<file path="src/rtl/inst_fetch_queue.sv">
// In-order instruction fetch queue between a variable-latency imem port and decode.
// Optional macro HALT_STOP_EN: stop issuing fetches once a halt-opcode word is written.
module inst_fetch_queue #(
  parameter int          DEPTH    = 4,
  parameter logic [63:0] RESET_PC = 64'h2000,
  parameter logic [4:0]  HALT_OPC = 5'h0f
) (
  input  logic        clk,
  input  logic        reset,
  output logic        imem_req_valid,
  output logic [63:0] imem_req_addr,
  input  logic        imem_req_ready,
  input  logic        imem_resp_valid,
  input  logic [31:0] imem_resp_data,
  output logic        id_valid,
  output logic [63:0] id_pc,
  output logic [31:0] id_instr,
  input  logic        id_ready,
  input  logic        redirect_valid,
  input  logic [63:0] redirect_pc,
  output logic        fetch_halted
);

  localparam int AW = $clog2(DEPTH);
  localparam int CW = AW + 1;
  localparam logic [CW-1:0] DEPTH_C = CW'(DEPTH);

`ifdef HALT_STOP_EN
  localparam bit HALT_EN = 1'b1;
`else
  localparam bit HALT_EN = 1'b0;
`endif

  logic [63:0]     pc_q    [DEPTH];
  logic [31:0]     instr_q [DEPTH];
  logic [DEPTH-1:0] filled_q;
  logic [AW-1:0]   head_ptr, tail_ptr, fill_ptr;
  logic [CW-1:0]   count, pend_cnt, drop_cnt;
  logic [63:0]     fetch_pc;
  logic            halted;

  logic accept, deq, fill, drop;

  // Handshakes: a transfer happens on a cycle where valid && ready are both high;
  // a producer holds valid and its payload stable until that cycle.
  assign imem_req_valid = !reset && ((count + drop_cnt) < DEPTH_C) && !redirect_valid && !halted;
  assign imem_req_addr  = reset ? 64'h0 : fetch_pc;
  assign id_valid       = !reset && (count != '0) && filled_q[head_ptr];
  assign id_pc          = id_valid ? pc_q[head_ptr] : 64'h0;
  assign id_instr       = id_valid ? instr_q[head_ptr] : 32'h0;
  assign fetch_halted   = halted;

  assign accept = imem_req_valid && imem_req_ready;
  assign deq    = id_valid && id_ready && !redirect_valid;
  assign fill   = imem_resp_valid && (drop_cnt == '0) && (pend_cnt != '0) && !redirect_valid;
  assign drop   = imem_resp_valid && (drop_cnt != '0);

  // Payload storage carries no reset; the filled flags decide what is visible.
  always_ff @(posedge clk) begin
    if (accept) pc_q[tail_ptr] <= fetch_pc;
    if (fill)   instr_q[fill_ptr] <= imem_resp_data;
  end

  always_ff @(posedge clk or posedge reset) begin
    if (reset) begin
      fetch_pc <= RESET_PC;
      head_ptr <= '0;
      tail_ptr <= '0;
      fill_ptr <= '0;
      count    <= '0;
      pend_cnt <= '0;
      drop_cnt <= '0;
      filled_q <= '0;
      halted   <= 1'b0;
    end else if (redirect_valid) begin
      // Every unfilled reservation becomes a response to throw away; a response
      // arriving this same cycle already retires one of them.
      fetch_pc <= redirect_pc;
      head_ptr <= '0;
      tail_ptr <= '0;
      fill_ptr <= '0;
      count    <= '0;
      pend_cnt <= '0;
      filled_q <= '0;
      halted   <= 1'b0;
      drop_cnt <= drop_cnt + pend_cnt - CW'(imem_resp_valid);
    end else begin
      if (accept) begin
        filled_q[tail_ptr] <= 1'b0;
        tail_ptr <= tail_ptr + AW'(1);
        fetch_pc <= fetch_pc + 64'd4;
      end
      if (fill) begin
        filled_q[fill_ptr] <= 1'b1;
        fill_ptr <= fill_ptr + AW'(1);
        if (HALT_EN && (imem_resp_data[31:27] == HALT_OPC)) halted <= 1'b1;
      end
      if (drop) drop_cnt <= drop_cnt - CW'(1);
      if (deq)  head_ptr <= head_ptr + AW'(1);
      count    <= count + CW'(accept) - CW'(deq);
      pend_cnt <= pend_cnt + CW'(accept) - CW'(fill);
    end
  end

endmodule

</file>
<file path="config.mk">
export PLATFORM = asap7
export DESIGN_NAME = inst_fetch_queue
export DESIGN_NICKNAME = d
export VERILOG_FILES = /design/src/rtl/inst_fetch_queue.sv
export SDC_FILE = /design/constraint.sdc
export NUM_CORES = 1
export LEC_CHECK = 0
export BUFFER_PORTS_ARGS = -buffer_cell BUFx2_ASAP7_75t_R
export CORE_UTILIZATION = 45
export CORNER = WC
export DETAILED_ROUTE_END_ITERATION = 7
export HOLD_SLACK_MARGIN = 8.0
export PLACE_DENSITY = 0.68
export REMOVE_ABC_BUFFERS = 1
export SLEW_MARGIN = 20
export SYNTH_ARGS = -nofsm -noshare
export SYNTH_HDL_FRONTEND = slang
export SYNTH_SLANG_ARGS = --single-unit
export TNS_END_PERCENT = 20
</file>
<file path="constraint.sdc">
# times in ps, capacitances in fF
create_clock -name clk -period 692 [get_ports clk]
set_input_delay 69.2 -clock clk [delete_from_list [all_inputs] [get_ports clk]]
set_output_delay 69.2 -clock clk [all_outputs]
set_load 1 [all_outputs]
</file>
# Word level (Yosys, flattened, before mapping)
# Memories as Yosys holds them, arrays and structs flattened.
# Index checks and enable logic that the tools add are counted.
# totals
regBits	83
mem_bits_rw	384
input_bits	102
out_inout_bits	163
elab_cells	83
mem_count	2
# memory_table
memory	depth	width	read_ports	rd_clocked_by_memory_dff	write_ports	line	text
pc_q	4	64	1	0	1	34	logic [63:0] pc_q [DEPTH];
instr_q	4	32	1	0	1	35	logic [31:0] instr_q [DEPTH];
# op_classes
n_addsub	12
order_cmp	6
n_mux	29
bitwise	3
n_reduce_logical	23
# ops
cell	count
$mux 64	4
$add 64x3->64 const B	1
$mux 32	1
$mux 4	4
$logic_and 1x1->1	13
$mux 2	6
$mux 3	4
$lt 2x3->1 const B	3
$reduce_bool 3->1	3
$sub 3x1->3	3
$reduce_bool 2->1	4
$mux 1	7
$add 2x1->2 const B	3
$add 3x1->3	2
$add 3x3->3	2
$and 4x4->4	1
$demux 1 s2	2
$ge 2x1->1 const B	2
$not 4->4	1
$or 4x4->4	1
$logic_not 3->1	1
$lt 3x3->1 const B	1
$sub 3x1->3 const B	1
$bmux 1 s2	1
$logic_not 1->1	2

# Logic depth before layout (Yosys ltp)
# Gate-level depths: netlist (run 1).
# logic_depth
word_depth	11
depth_mapped	12
depth_no_buf	10

# Worst setup path before layout (run 1)
# Ideal clock, no wire load.
# synth_path
path_kind	register to register
startpoint	register drop_cnt[2]
endpoint	register pend_cnt[2]
setup_ps	33.9
arrival_time_ps	619.7
required_ps	658.1
setup_slack_ps	38.4
path_stages_with_launch	13
n_path_buf	3
path_cell_list	DFFASRHQNx1 XNOR2x2 OR3x1 AO21x1 BUFx2 BUFx2 BUFx2 AND2x2 OAI21x1 FAx1 XOR2x2 XNOR2x2 AND2x2
# synth_via
elab_chain_len	8
elab_cells_between_ends	12
classes_between	add/sub (3); order compare (1); mux (1); reduce/logical (7)
# synth_rtl
item	line	text
start: declaration	38	logic [CW-1:0] count, pend_cnt, drop_cnt;
start signal: assignment	86	drop_cnt <= drop_cnt + pend_cnt - CW'(imem_resp_valid);
start signal: assignment	98	if (drop) drop_cnt <= drop_cnt - CW'(1);
$add 3x3->3	46	assign imem_req_valid = !reset && ((count + drop_cnt) < DEPTH_C) && !redirect_valid && !halted;
$lt 3x3->1	46	
$logic_and 1x1->1 (2 in a row)	46	
$logic_and 1x1->1	53	assign accept = imem_req_valid && imem_req_ready;
$add 3x1->3	101	pend_cnt <= pend_cnt + CW'(accept) - CW'(fill);
$sub 3x1->3 (*)	101	
$mux 3 (*)	75	end else if (redirect_valid) begin
end signal: assignment	101	
end: declaration	38	
# Mark *: on every way between the ends. The rest lies on a longest branch, timed or not.
# A chain may end at the register's enable or synchronous reset.

# Worst setup path after layout (run 1)
# layout_path
startpoint	register head_ptr[0]
endpoint	output id_pc[45]
# layout_via
elab_chain_len	4
elab_cells_between_ends	5
classes_between	mux (3); reduce/logical (1); memory (1)
# layout_rtl
item	line	text
start: declaration	37	logic [AW-1:0] head_ptr, tail_ptr, fill_ptr;
start signal: assignment	99	if (deq) head_ptr <= head_ptr + AW'(1);
$bmux 1 s2	48	assign id_valid = !reset && (count != '0) && filled_q[head_ptr];
$mux 1 (implied by the code)	48	
$logic_and 1x1->1	48	
$mux 64 (*)	49	assign id_pc = id_valid ? pc_q[head_ptr] : 64'h0;
end: declaration	16	output logic [63:0] id_pc,
# Mark *: on every way between the ends. The rest lies on a longest branch, timed or not. The select of a mux whose other input is x is not followed.

==> results of run 1 <==
## worst max-delay path by stage
stage,to,slack (ps),depth (start not counted)
detailed placement,fetch_pc[57],90,7
CTS,id_pc[52],10,7
global route,id_pc[46],-14,7
finish,id_pc[45],11,7
floorplan,count[2],-2188,9
global placement,fetch_pc[57],96,7
## layout by cell type (no fill, tap or decap), types with 2 or more instances in the layout
| cell type | instances |
|---|---|
| AND2x2 | 52 |
| AND3x1 | 18 |
| AND4x1 | 16 |
| AND5x1 | 4 |
| AO21x1 | 210 |
| AO221x1 | 14 |
| AO22x1 | 11 |
| AO32x1 | 26 |
| AOI21x1 | 27 |
| BUFx10 | 8 |
| BUFx16f | 28 |
| BUFx2 | 488 |
| BUFx3 | 4 |
| BUFx4f | 4 |
| BUFx5 | 8 |
| BUFx6f | 15 |
| BUFx8 | 4 |
| DFFASRHQNx1 | 83 |
| DFFHQNx1 | 384 |
| FAx1 | 3 |
| INVx1 | 271 |
| INVx2 | 2 |
| INVx3 | 6 |
| INVx4 | 3 |
| INVx6 | 2 |
| NAND2x1 | 428 |
| NOR2x1 | 221 |
| NOR3x1 | 6 |
| OA211x2 | 205 |
| OA21x2 | 340 |
| OAI21x1 | 6 |
| OR2x2 | 16 |
| OR3x1 | 48 |
| OR4x1 | 23 |
| OR5x1 | 8 |
| TIEHIx1 | 83 |
| XNOR2x2 | 17 |
| XOR2x2 | 7 |
## per-stage QoR
step,cells,util,worst slack [ps]
after floorplan,2538,-,-2188
after global placement,3129,0.480,95.6
after detailed placement,3129,0.480,90.0
after CTS,3348,0.512,10.2
after global routing,3362,0.515,-13.7
final,3362,0.515,11.0
## tightest hold or removal path: cells and delay by family
kind | cells | cell delay (ps)
compound gates | 2 | 55
buf+inv | 2 | 53
## power groups by stage
| stage | clock, W | combinational (W) | sequential, W |
|---|---|---|---|
| 2_1_floorplan | 0 | 0.000400 | 0.000944 |
| 3_3_place_gp | 0 | 0.000444 | 0.000945 |
| 3_5_place_dp | 0 | 0.000451 | 0.000946 |
| 4_1_cts | 0.000481 | 0.000466 | 0.000927 |
| 5_1_grt | 0.000499 | 0.000493 | 0.000934 |
| 6_report | 0.000476 | 0.000469 | 0.000926 |
## registers in the layout, summed over array words and instances, names as in the netlist
signal	flops
count	3
drop_cnt	3
fetch_pc	64
fill_ptr	2
filled_q	4
head_ptr	2
instr_q	128
pc_q	256
pend_cnt	3
tail_ptr	2
## per-layer routing
metal,track usage,up-vias,part of all wire
M5,0.0140,0,0.022
M1,-,9618,-
M6,0,0,0
M3,0.224,1402,0.49
M4,0.0248,167,0.10
M7,0,-,0
M2,0.256,13800,0.39
## timing repair
action,4_1_cts,5_1_grt
setup endpoints to repair,72,48
endpoints found under the hold margin,194,8
resized for setup,5,4
hold buffers,168,8
setup buffers,2,0
pin swaps,0,0
## cell usage after synthesis, drive strengths merged
| cell | number | share of area |
|---|---|---|
| XOR2 | 7 | 0.0033 |
| NAND3 | 1 | 0.00047 |
| NOR3 | 6 | 0.0028 |
| AND3 | 18 | 0.0046 |
| OR2 | 16 | 0.0041 |
| FA | 3 | 0.0018 |
| OA21 | 340 | 0.10 |
| OA211 | 205 | 0.070 |
| DFFASRHQN | 83 | 0.092 |
| AO32 | 26 | 0.0089 |
| OR3 | 48 | 0.012 |
| AND5 | 4 | 0.0014 |
| TIELO | 1 | 0.00013 |
| NAND2 | 428 | 0.11 |
| AOI211 | 1 | 0.00051 |
| TIEHI | 1 | 0.00013 |
| INV | 275 | 0.035 |
| BUF | 256 | 0.056 |
| AO22 | 11 | 0.0042 |
| OAI21 | 6 | 0.0020 |
| AOI22 | 1 | 0.00043 |
| OR4 | 23 | 0.0069 |
| XNOR2 | 17 | 0.0080 |
| OR5 | 8 | 0.0027 |
| AND4 | 16 | 0.0048 |
| DFFHQN | 384 | 0.33 |
| NOR2 | 221 | 0.056 |
| AOI21 | 27 | 0.0092 |
| AO33 | 1 | 0.00043 |
| AO21 | 211 | 0.054 |
| OA22 | 1 | 0.00043 |
| AO221 | 14 | 0.0060 |
| AND2 | 52 | 0.013 |
## area by class of cell
type                       count  area [um2]  area share
sequential                   467         143       0.371
inverter                     275        12.1      0.0314
clock buffer                  40        10.5      0.0271
clock inverter                 9       0.758     0.00196
tie                           84        3.67     0.00951
multi-input combinational   1712         168       0.433
timing repair buffer         522        41.2       0.106
tap                          253        7.38      0.0191
## logic make-up after synthesis
logic type                 Yosys count  synth area share
xor gates and xnor gates            24            0.0112
buffers and inverters              531            0.0915
other                                2          0.000256
DFF                                467             0.419
and+or+nand+nor                    841             0.219
AOI/OAI and AO/OA                  844             0.257
adders and majority gates            3           0.00179
==> results.txt, run 1 <==
The run finished with clean final reports. Setup repair after global routing could not meet its margin everywhere. The buffer levels on the longest clock path was 3. Origin of the critical flop-to-flop path: drop_cnt[2]. In the final routing, the length of wire on M2 measures 3090 um. Internal power comes to 0.00136 W. The logs give 0 for the number of antenna diodes and 0.560 for the placer's final routability congestion estimate. The total count of max-transition violations in the final report is 0. At the pin with the least slew margin, the transition time is 244 ps. The tree is rooted in a BUFx8. For this design the top-level I/O count stands at 265. The critical path's top delay family was buffers and inverters. The startpoint identified for the worst hold timing path is redirect_pc[9]. Dividing the detail-routed via count by the number of cells gives 7.44. The number of global-route vias before repair came out at 23000. First-pass detailed-route iteration total: 4.

The tools report the tightest slew margin relative to the limit as 0.238. Setup total negative slack on the finished layout was measured at 0 ps. The count of endpoints failing hold in the final timing report is 0, and the post-detailed-placement half-perimeter wirelength is 5150 um. Total power: 0.00187 W.

On the worst path, the slowest cell contributes a delay of 97 ps. Starting density of the core: 0.456. The number of buffers inserted by port buffering is 263, and the power density of the placed cells is 4840 mW/mm2. The worst setup path is captured at an output pin. Buffers inserted during clock tree synthesis total 27. Counting every instance in the synthesized netlist gives 2712.

The tools report the signal arrival time at the worst endpoint as 612 ps. The run gives 0.419 as the sequential share of the synthesized area. The routed design uses 817 um of M4 wire. The power dissipated by switching net loads was 0.000504 W; the final hold slack was 14.3 ps. For the relative contribution of combinational cells to total power, the log shows 0.250.

The run gives 4820 nW as the leakage power total. Summed over all layers, the routed wires come to 7960 um. The switching power as a share of total power came out at 0.269.

The worst register-to-register path has a depth of 7. The setup slack of the worst register-to-register path is 60 ps. For the overflow left after global routing, the log shows 0. The floorplan step defined a die boundary enclosing 875 um2. The routed layout has 25000 vias.

Counting the fill cells in the layout gives 3787. The pin count of the biggest net entering global routing was 99. The tool flagged a number of max-cap violations equal to 0. After the first detailed-routing iteration, the DRC count stood at 498. The detailed-routed wire length on M3 was 3880 um; the area growth from synthesis to layout was 12.9%. After floorplanning, the core was divided into 101 placement rows. Origin of the worst setup path: head_ptr[0]. In the routed design, unresolved DRC markers number 0. In the final design database the tool counted 3194 nets.

The post-synthesis area per instance came out at 0.126 um2. The number of antenna-violating nets in the routed design is 0. Maximum level of the CTS H-tree: 1. Share of layout cells above drive strength 1: 0.391. Summing all placed instances gives a cell area of 360 um2. The required arrival time at the worst endpoint was 623 ps. For this run, the top clock speed supported by timing is 1470 MHz.

Along the worst path, the maximum fanout reaches 61. In this run the critical register-to-register path is captured at fetch_pc[57]. The worst path in the final design needs a cycle of 681 ps, including I/O delays and setup. Among all stages on the critical path, the largest delay is contributed by BUFx6f.

After detailed routing, the average wire length per cell comes to 2.37 um. The highest ir drop seen on vdd is 2.10 mV, and the total core area is 751 um2. Walking the worst path, the cells encountered are BUFx2 > BUFx6f > BUFx6f > NAND2x1 > OA211x2 > OA21x2 > BUFx2. The run gives 142 ps as the clock network latency to the later pin of the worst-skew pair. TritonCTS built the clock tree.

Counting distinct cell types in the post-synthesis netlist gives 36. In this run the worst hold path is classified as in2reg. The worst setup skew after layout is 16.5 ps. The worst hold path was traced through 4 stages. Once layout is done, the placed cells without fillers occupy 387 um2. The clock edge transition at the registers on the reported setup and hold paths works out to 24 ps. For the register share of total power, the log shows 0.495.

The critical path contains buffers and inverters numbering 4 combined. The number of warnings issued by yosys came out at 1. The setup path with the least slack is of type reg2out. In this run the horizontal extent of the chip is 29.6 um.

Final clock period utilization by the worst path: 0.984. The tools report the power share of the clock group as 0.255. CTS saw 467 sinks. The netlist area before placement is 342 um2, and the die outline height is 29.6 um.

STA classifies the critical path startpoint as a flip-flop. The overall fraction of global-route tracks in use was 0.107; the number of register bits inferred by synthesis was 467. The first-pass GRT wire length came out at 12100 um.

Setup violations remaining at the end of the flow were counted as 0. The worst hold path terminates at fetch_pc[9].
No activity file was read; power rests on OpenSTA's default activity.
==> inputs of run 2 (changes only) <==
--- a/config.mk
+++ b/config.mk
@@ -6,11 +6,11 @@
 export NUM_CORES = 1
 export LEC_CHECK = 0
 export BUFFER_PORTS_ARGS = -buffer_cell BUFx2_ASAP7_75t_R
-export CORE_UTILIZATION = 45
+export CORE_UTILIZATION = 40
 export CORNER = WC
+export CTS_BUF_LIST = BUFx8_ASAP7_75t_R BUFx16f_ASAP7_75t_R
 export DETAILED_ROUTE_END_ITERATION = 7
 export HOLD_SLACK_MARGIN = 8.0
-export PLACE_DENSITY = 0.68
 export REMOVE_ABC_BUFFERS = 1
 export SLEW_MARGIN = 20
 export SYNTH_ARGS = -nofsm -noshare
==> constraint.sdc (replaced) <==
# times in ps, capacitances in fF
create_clock -name clk -period 550 [get_ports clk]
set_input_delay 55 -clock clk [delete_from_list [all_inputs] [get_ports clk]]
set_output_delay 55 -clock clk [all_outputs]
set_load 1 [all_outputs]
==> run 2 against run 1 <==
Total power grew 27%. Final cell count grew 6.8%. First-iteration DRC count grew 4.6%. Highest routed layer unchanged. Register-to-register slack lost 110 ps. Clock power grew 26%. Critical path depth is the same. Sequential power grew 24%. Core utilization shrank 3.5 points. Largest cell class unchanged. Flip-flop and latch count is the same. Global-route usage shrank 0.44 points. Via count grew 4.1%. Die area grew 12%. The run now ends with negative setup slack unresolved.
==> results.txt, run 2 (synthesized netlist as in run 1, its figures left out) <==
In this run the count of I/O pins placed on the die edge is 265. STA classifies the critical path startpoint as a flip-flop. Total count of max-transition violations in the final report: 0.

In the final layout, the registers with the most flip-flops are pc_q: 256 flops, instr_q: 128 flops, fetch_pc: 64 flops. The register with the most flip-flops in the layout has 256 of them. Summing all multi-input logic gate instances after layout gives 168 um2. The largest single stage delay on the critical path is 95 ps. Max-cap violations in this run came to 0. The worst setup path is captured at an output pin.

Tightest slew margin relative to the limit: 0.383. Walking the worst path, the cells encountered are BUFx3 > BUFx3 > BUFx16f > NAND2x1 > OA211x2 > OA21x2 > BUFx2. The count of endpoints failing hold in the final timing report came out at 0. The area growth from synthesis to layout is 19.5%.

The x dimension of the die was 31.3 um. Entering global routing, the biggest net connects 97 pins. In this run the worst path has a maximum fanout of 73.

After clock tree synthesis, the clock-pin slew on the worst setup and hold paths is 24 ps. The minimum clock period came out at 632 ps. At the end of the flow, the number of nets in the layout was 3404. The repair_antennas step left the layout with diodes totalling 0. The most common cell after layout, fill and taps aside was BUFx2. Share of layout cells above drive strength 1: 0.429. In this run, the number of DRC markers left after iteration 0 of detailed routing was 521. The number of antenna-violating nets in the routed design was 0; the maximum level of the CTS H-tree was 1. The run finished, with violations left. The congestion estimate from routability-driven global placement came to 0.563.

Summed over all nets, the half-perimeter wirelength after detailed placement is 5650 um. Power density of the placed cells: 5830 mW/mm2. The final reports fail on negative setup slack.

The first global-routing pass estimated 12800 um of wire. The overall fraction of global-route tracks in use is 0.102, and the post-detailed-route via-to-cell ratio is 7.25. The tools report the final standard cell utilization of the core as 0.480. Summed over all layers, the global routing overflow is 0.

For the via total after detailed routing, the log shows 26000. The number of buffers added by the clock tree synthesis step came out at 28. Setup repair after global routing could not meet its margin everywhere.

The total power was 0.00238 W. The tools report the worst path setup slack after routing as -82.3 ps. The first-pass detailed-route iteration total came out at 4.

Final clock period utilization by the worst path: 1.15. Largest register by flop count: pc_q. The logs give 98 for the setup-violating endpoint count in the final report and 577 ps for the signal arrival time at the worst endpoint. The buffer type at the clock tree root was BUFx8. The class of the most critical setup path is reg2out. TritonCTS built the clock tree. For the worst-skew pair, the clock arrives at the later sink with an insertion delay of 145 ps. At the worst endpoint, the required time is 495 ps.

The pin slew with the least headroom to its limit came out at 197 ps. The number of buffers inserted by port buffering is 263. In the layout the commonest cells are BUFx2 (562), NAND2x1 (427), DFFHQNx1 (384).

The setup slack of the worst register-to-register path was -46 ps; the number of sinks handled by clock tree synthesis was 467. For the final database, setup skew stands at 17.3 ps. The slowest stage of the critical path is the DFFASRHQNx1 cell. The starting density of the core is 0.402, and the buffer levels on the longest clock path is 3. Row generation in the floorplan step produced 108 rows. After detailed routing, the average wire length per cell comes to 2.38 um.

The die covers 977 um2. The tightest min-delay check is of the in2reg type. The analysis attributes to cell leakage a power of 5450 nW. Across the whole layout, storage elements account for 143 um2.

For the number of filler instances in the final layout, the log shows 4300. The number of global-route vias before repair is 23900. The aggregate routed wire length was 8540 um; the total core area was 852 um2. Static timing analysis puts the maximum clock frequency at 1580 MHz. In this design, the critical path's most frequently occurring cell is BUFx3. From bottom edge to top edge, the die measures 31.3 um. The worst-case IR drop observed on VDD is 2.69 mV.

In the routed design, unresolved DRC markers number 0.
## run 2: stage by stage
stage / worst slack (ps) / cell area [um2] / hold slack (ps) / setup TNS [ps] / std cells
floorplan: -2330 / 327 / 46.9 / -449781 / 2538
global placement: -0.0782 / 371 / 78.6 / -0.0782 / 3253
detailed placement: -7.18 / 371 / 79.5 / -7.18 / 3253
CTS: -47.6 / 408 / 8.57 / -4192 / 3589
global route: -65.9 / 409 / 8.68 / -5993 / 3592
finish: -82.3 / 409 / 17.3 / -4114 / 3592
## run 2: metal layers
metal	up-vias	part of all wire	GRT usage	routed length (um)
M1	10000	-	-	-
M3	1375	0.48	0.210	4080
M2	14400	0.41	0.249	3470
M4	194	0.094	0.0221	800
M6	0	0	0	0
M5	0	0.023	0.0159	194
M7	-	0	0	0
## run 2: cell type report
class / instances / share of cell area
flip-flops and latches: 467 / 0.351
inverters: 275 / 0.0297
repair buffers: 731 / 0.153
clock inverters: 18 / 0.00299
tie cells: 84 / 0.00898
multi-input cells: 1712 / 0.411
well taps: 271 / 0.0193
clock buffers: 34 / 0.0249
## run 2: worst paths after layout
kind                                  from           end  cells after the start
setup reg to reg               head_ptr[0]      count[2]                     12
hold reg to reg                pc_q[0][61]   pc_q[0][61]                      1
hold / removal             imem_resp_valid   drop_cnt[1]                      5
setup / recovery               head_ptr[0]  id_instr[14]                      7
max in group asynchronous            reset      count[1]                      5
min in group asynchronous            reset   tail_ptr[0]                      4
## run 2: power by group
group          total, W  internal, W  switching (W)
combinational  0.000636     0.000376       0.000256
sequential      0.00115      0.00104       0.000104
clock          0.000598     0.000315       0.000283
total           0.00238      0.00174       0.000644
## run 2: worst max-delay path: cells and delay by family, from the launching register on
family / cells / cell delay [ps]
and+or+nand+nor: 1 / 49
buffers and inverters: 4 / 149
AOI/OAI and AO/OA: 2 / 86
DFF: 1 / 95
## run 2: timing repair
| item | 4_1_cts | 5_1_grt |
|---|---|---|
| pin swaps | 3 | 2 |
| hold buffers | 271 | 3 |
| cloned | 9 | 0 |
| endpoints found under the hold margin | 210 | 3 |
| setup buffers | 4 | 0 |
| setup endpoints to repair | 104 | 188 |
| gates resized for setup | 137 | 19 |
==> inputs of run 3 (changes only) <==
--- a/config.mk
+++ b/config.mk
@@ -8,7 +8,6 @@
 export BUFFER_PORTS_ARGS = -buffer_cell BUFx2_ASAP7_75t_R
 export CORE_UTILIZATION = 40
 export CORNER = WC
-export CTS_BUF_LIST = BUFx8_ASAP7_75t_R BUFx16f_ASAP7_75t_R
 export DETAILED_ROUTE_END_ITERATION = 7
 export HOLD_SLACK_MARGIN = 8.0
 export REMOVE_ABC_BUFFERS = 1
==> run 3 against run 2 <==
The flow still finishes with violations (negative setup slack). Flip-flop and latch count is the same. Core utilization up 0.12 points. Non-clock buffer count is 1 lower. Global-route usage barely moved. Critical path depth unchanged. Register-to-register slack is essentially flat. Sequential power about the same. Worst setup slack got worse by 2.5 ps. Via count hardly changed. Die area is the same. Fmax decreased by 0.40%. Clock-buffer cell count increased by 14.
==> results.txt, run 3 (synthesized netlist as in run 1, its figures left out) <==
Number of max-capacitance violations reported: 0. Data on the critical path arrives at its endpoint at 580 ps. Pin slew with the least headroom to its limit: 201 ps. The flow ran to the end, but the final reports show violations. After detailed routing, the total wire length is 8550 um.

Fill cells in the final layout number 4289. The run gives 0.373 as the tightest slew margin relative to the limit. The required arrival time at the worst endpoint was 495 ps. The sort of element at the start of the critical path is a flip-flop. The run gives 852 um2 as the total core area. For this run, the top clock speed supported by timing is 1580 MHz.

The worst-case IR drop observed on VDD is 2.70 mV. For the worst path setup slack after routing, the log shows -84.8 ps. The peak fanout along the critical path was 73. The tools report the worst setup skew after layout as 17.5 ps.

The clock edge transition at the registers on the reported setup and hold paths came out at 24 ps. Post-detailed-route via-to-cell ratio: 7.26. Clock tree synthesis found a total of 467 sinks.

Largest register by flop count: pc_q. Row generation in the floorplan step produced 108 rows. In the final routing, the length of wire on M2 measures 3490 um. The via total after detailed routing is 26100, and the total power is 0.00243 W.

For this block, the initial DRC count from the detailed router was 498. In the routed design, unresolved DRC markers number 0. Final standard cell utilization of the core: 0.481. For this run, the detailed router's first-pass iteration total came to 5. Counting instances, the worst hold path has a depth of 5. The share of layout cells above drive strength 1 is 0.431. From bottom edge to top edge, the die measures 31.3 um.

The post-detailed-route wirelength per cell is 2.38 um. TritonCTS built the clock tree. The flip-flop count of the largest register, all copies and words added was 256.

The final reports fail on negative setup slack. The tools report the terminating pin of the worst hold path as fetch_pc[2]. For this design the static power due to leakage is 5470 nW. The starting density of the core is 0.402, and the final clock period utilization by the worst path is 1.15. The logs give 97 for the pin count of the biggest net entering global routing and 784 um for the total length of routed M4 wires. The run gives 3 as the buffer levels on the longest clock path. Routability-driven placement finished with a final weighted congestion of 0.563. The x dimension of the die came out at 31.3 um.

Kind of end point of the critical path: an output pin. In the final design database the tool counted 3403 nets. The logs give 28 for the number of buffers added by the clock tree synthesis step and 0 for the number of antenna-violating nets in the routed design.

The total count of max-transition violations in the final report was 0. The run gives 0 as the count of endpoints failing hold in the final timing report. The critical path is of the reg2out type. The library cells used most frequently in the layout, excluding fill and tap cells, are BUFx2 (568), NAND2x1 (427), DFFHQNx1 (384). Summed over all nets, the half-perimeter wirelength after detailed placement is 5650 um.

The run gives 4080 um as the detailed-routed wire length on M3. The classification of the worst-slack hold path is in2reg. 265 I/O pins were placed. Setup violations remaining at the end of the flow were counted as 98. For the area of the die, the log shows 977 um2. The logs give 0.102 for the overall fraction of global-route tracks in use and 12800 um for the first-pass GRT wire length.

Setup repair after global routing could not meet its margin everywhere. In the final layout, the registers with the most flip-flops are pc_q: 256 flops, instr_q: 128 flops, fetch_pc: 64 flops. The endpoint identified for the worst register-to-register timing path is count[2]. The number of global-route vias before repair is 23800. Number of buffers inserted by port buffering: 263. Leaving out fill and tap cells, the most frequent cell in the layout is BUFx2. Overflow left after global routing: 0.

The startpoint identified for the worst hold timing path is redirect_pc[2]. The minimum clock period came out at 635 ps. The depth of the most critical reg-to-reg path was 12; the area growth from synthesis to layout was 19.8%. Post-place setup slack: -7.18 ps.

The tools report the clock network latency to the later pin of the worst-skew pair as 145 ps. The logs give 1 for the maximum level of the CTS H-tree and -46 ps for the setup slack of the worst register-to-register path. In this run the critical register-to-register path is launched from head_ptr[0].

The number of antenna diodes in the final layout is 0. The power density of the placed cells works out to 5920 mW/mm2. The buffer type at the clock tree root was BUFx8.
[run 3: changes by cell type in the layout (fill, tap and decap cells not counted), sizes merged]
cell,previous run,this run
INV,292,278
BUF,765,778
[run 3: what timing repair did]
action,in CTS,in global routing
setup endpoints to repair,104,188
resized for setup,137,19
hold endpoints to repair,210,1
pin swaps,3,2
gates cloned,9,0
setup buffers,4,0
hold buffers,272,1
[run 3: worst max path at each step]
stage	slack, ps	end	startpoint
after global placement	-0.08	count[2]	head_ptr[0]
after detailed placement	-7	count[2]	head_ptr[0]
after CTS	-48	id_pc[17]	head_ptr[1]
after floorplan	-2330	count[2]	head_ptr[0]
after global routing	-66	id_instr[22]	head_ptr[0]
final	-85	id_instr[14]	head_ptr[0]
[run 3: where the power goes]
group | total, W | switching (W) | internal [W]
Clock | 0.000641 | 0.000283 | 0.000358
Combinational | 0.000638 | 0.000257 | 0.000377
Sequential | 0.00115 | 0.000104 | 0.00104
Total | 0.00243 | 0.000644 | 0.00178
[run 3: through the flow]
stage	cells	cell area, um2	hold slack (ps)	setup TNS, ps
2_1_floorplan	2538	327	46.9	-449781
3_3_place_gp	3253	371	78.6	-0.0782
3_5_place_dp	3253	371	79.5	-7.18
4_1_cts	3590	409	10.1	-4187
5_1_grt	3591	410	8.47	-5964
6_report	3591	410	16.9	-4224
[run 3: metal layers]
metal,part of all wire,GRT usage,vias to the layer above
M6,0,0,0
M2,0.41,0.250,14500
M5,0.022,0.0155,0
M3,0.48,0.210,1362
M1,-,-,10000
M4,0.092,0.0215,188
M7,0,0,-
[run 3: worst max-delay path, stage by stage (launching register included)]
cell	delay [ps]
DFFASRHQNx1	95
BUFx3	39
BUFx3	38
BUFx16f	41
NAND2x1	50
OA211x2	50
OA21x2	36
BUFx2	29
[run 3: final cells by class]
cell class              instances  area (um2)  area share
repair buffers                730        62.4       0.152
well taps                     271        7.90      0.0193
multi-input cells            1712         168       0.410
clock buffers                  48        12.0      0.0292
inverters                     275        12.1      0.0296
tie cells                      84        3.67     0.00896
flip-flops and latches        467         143       0.350
clock inverters                 4       0.539     0.00132
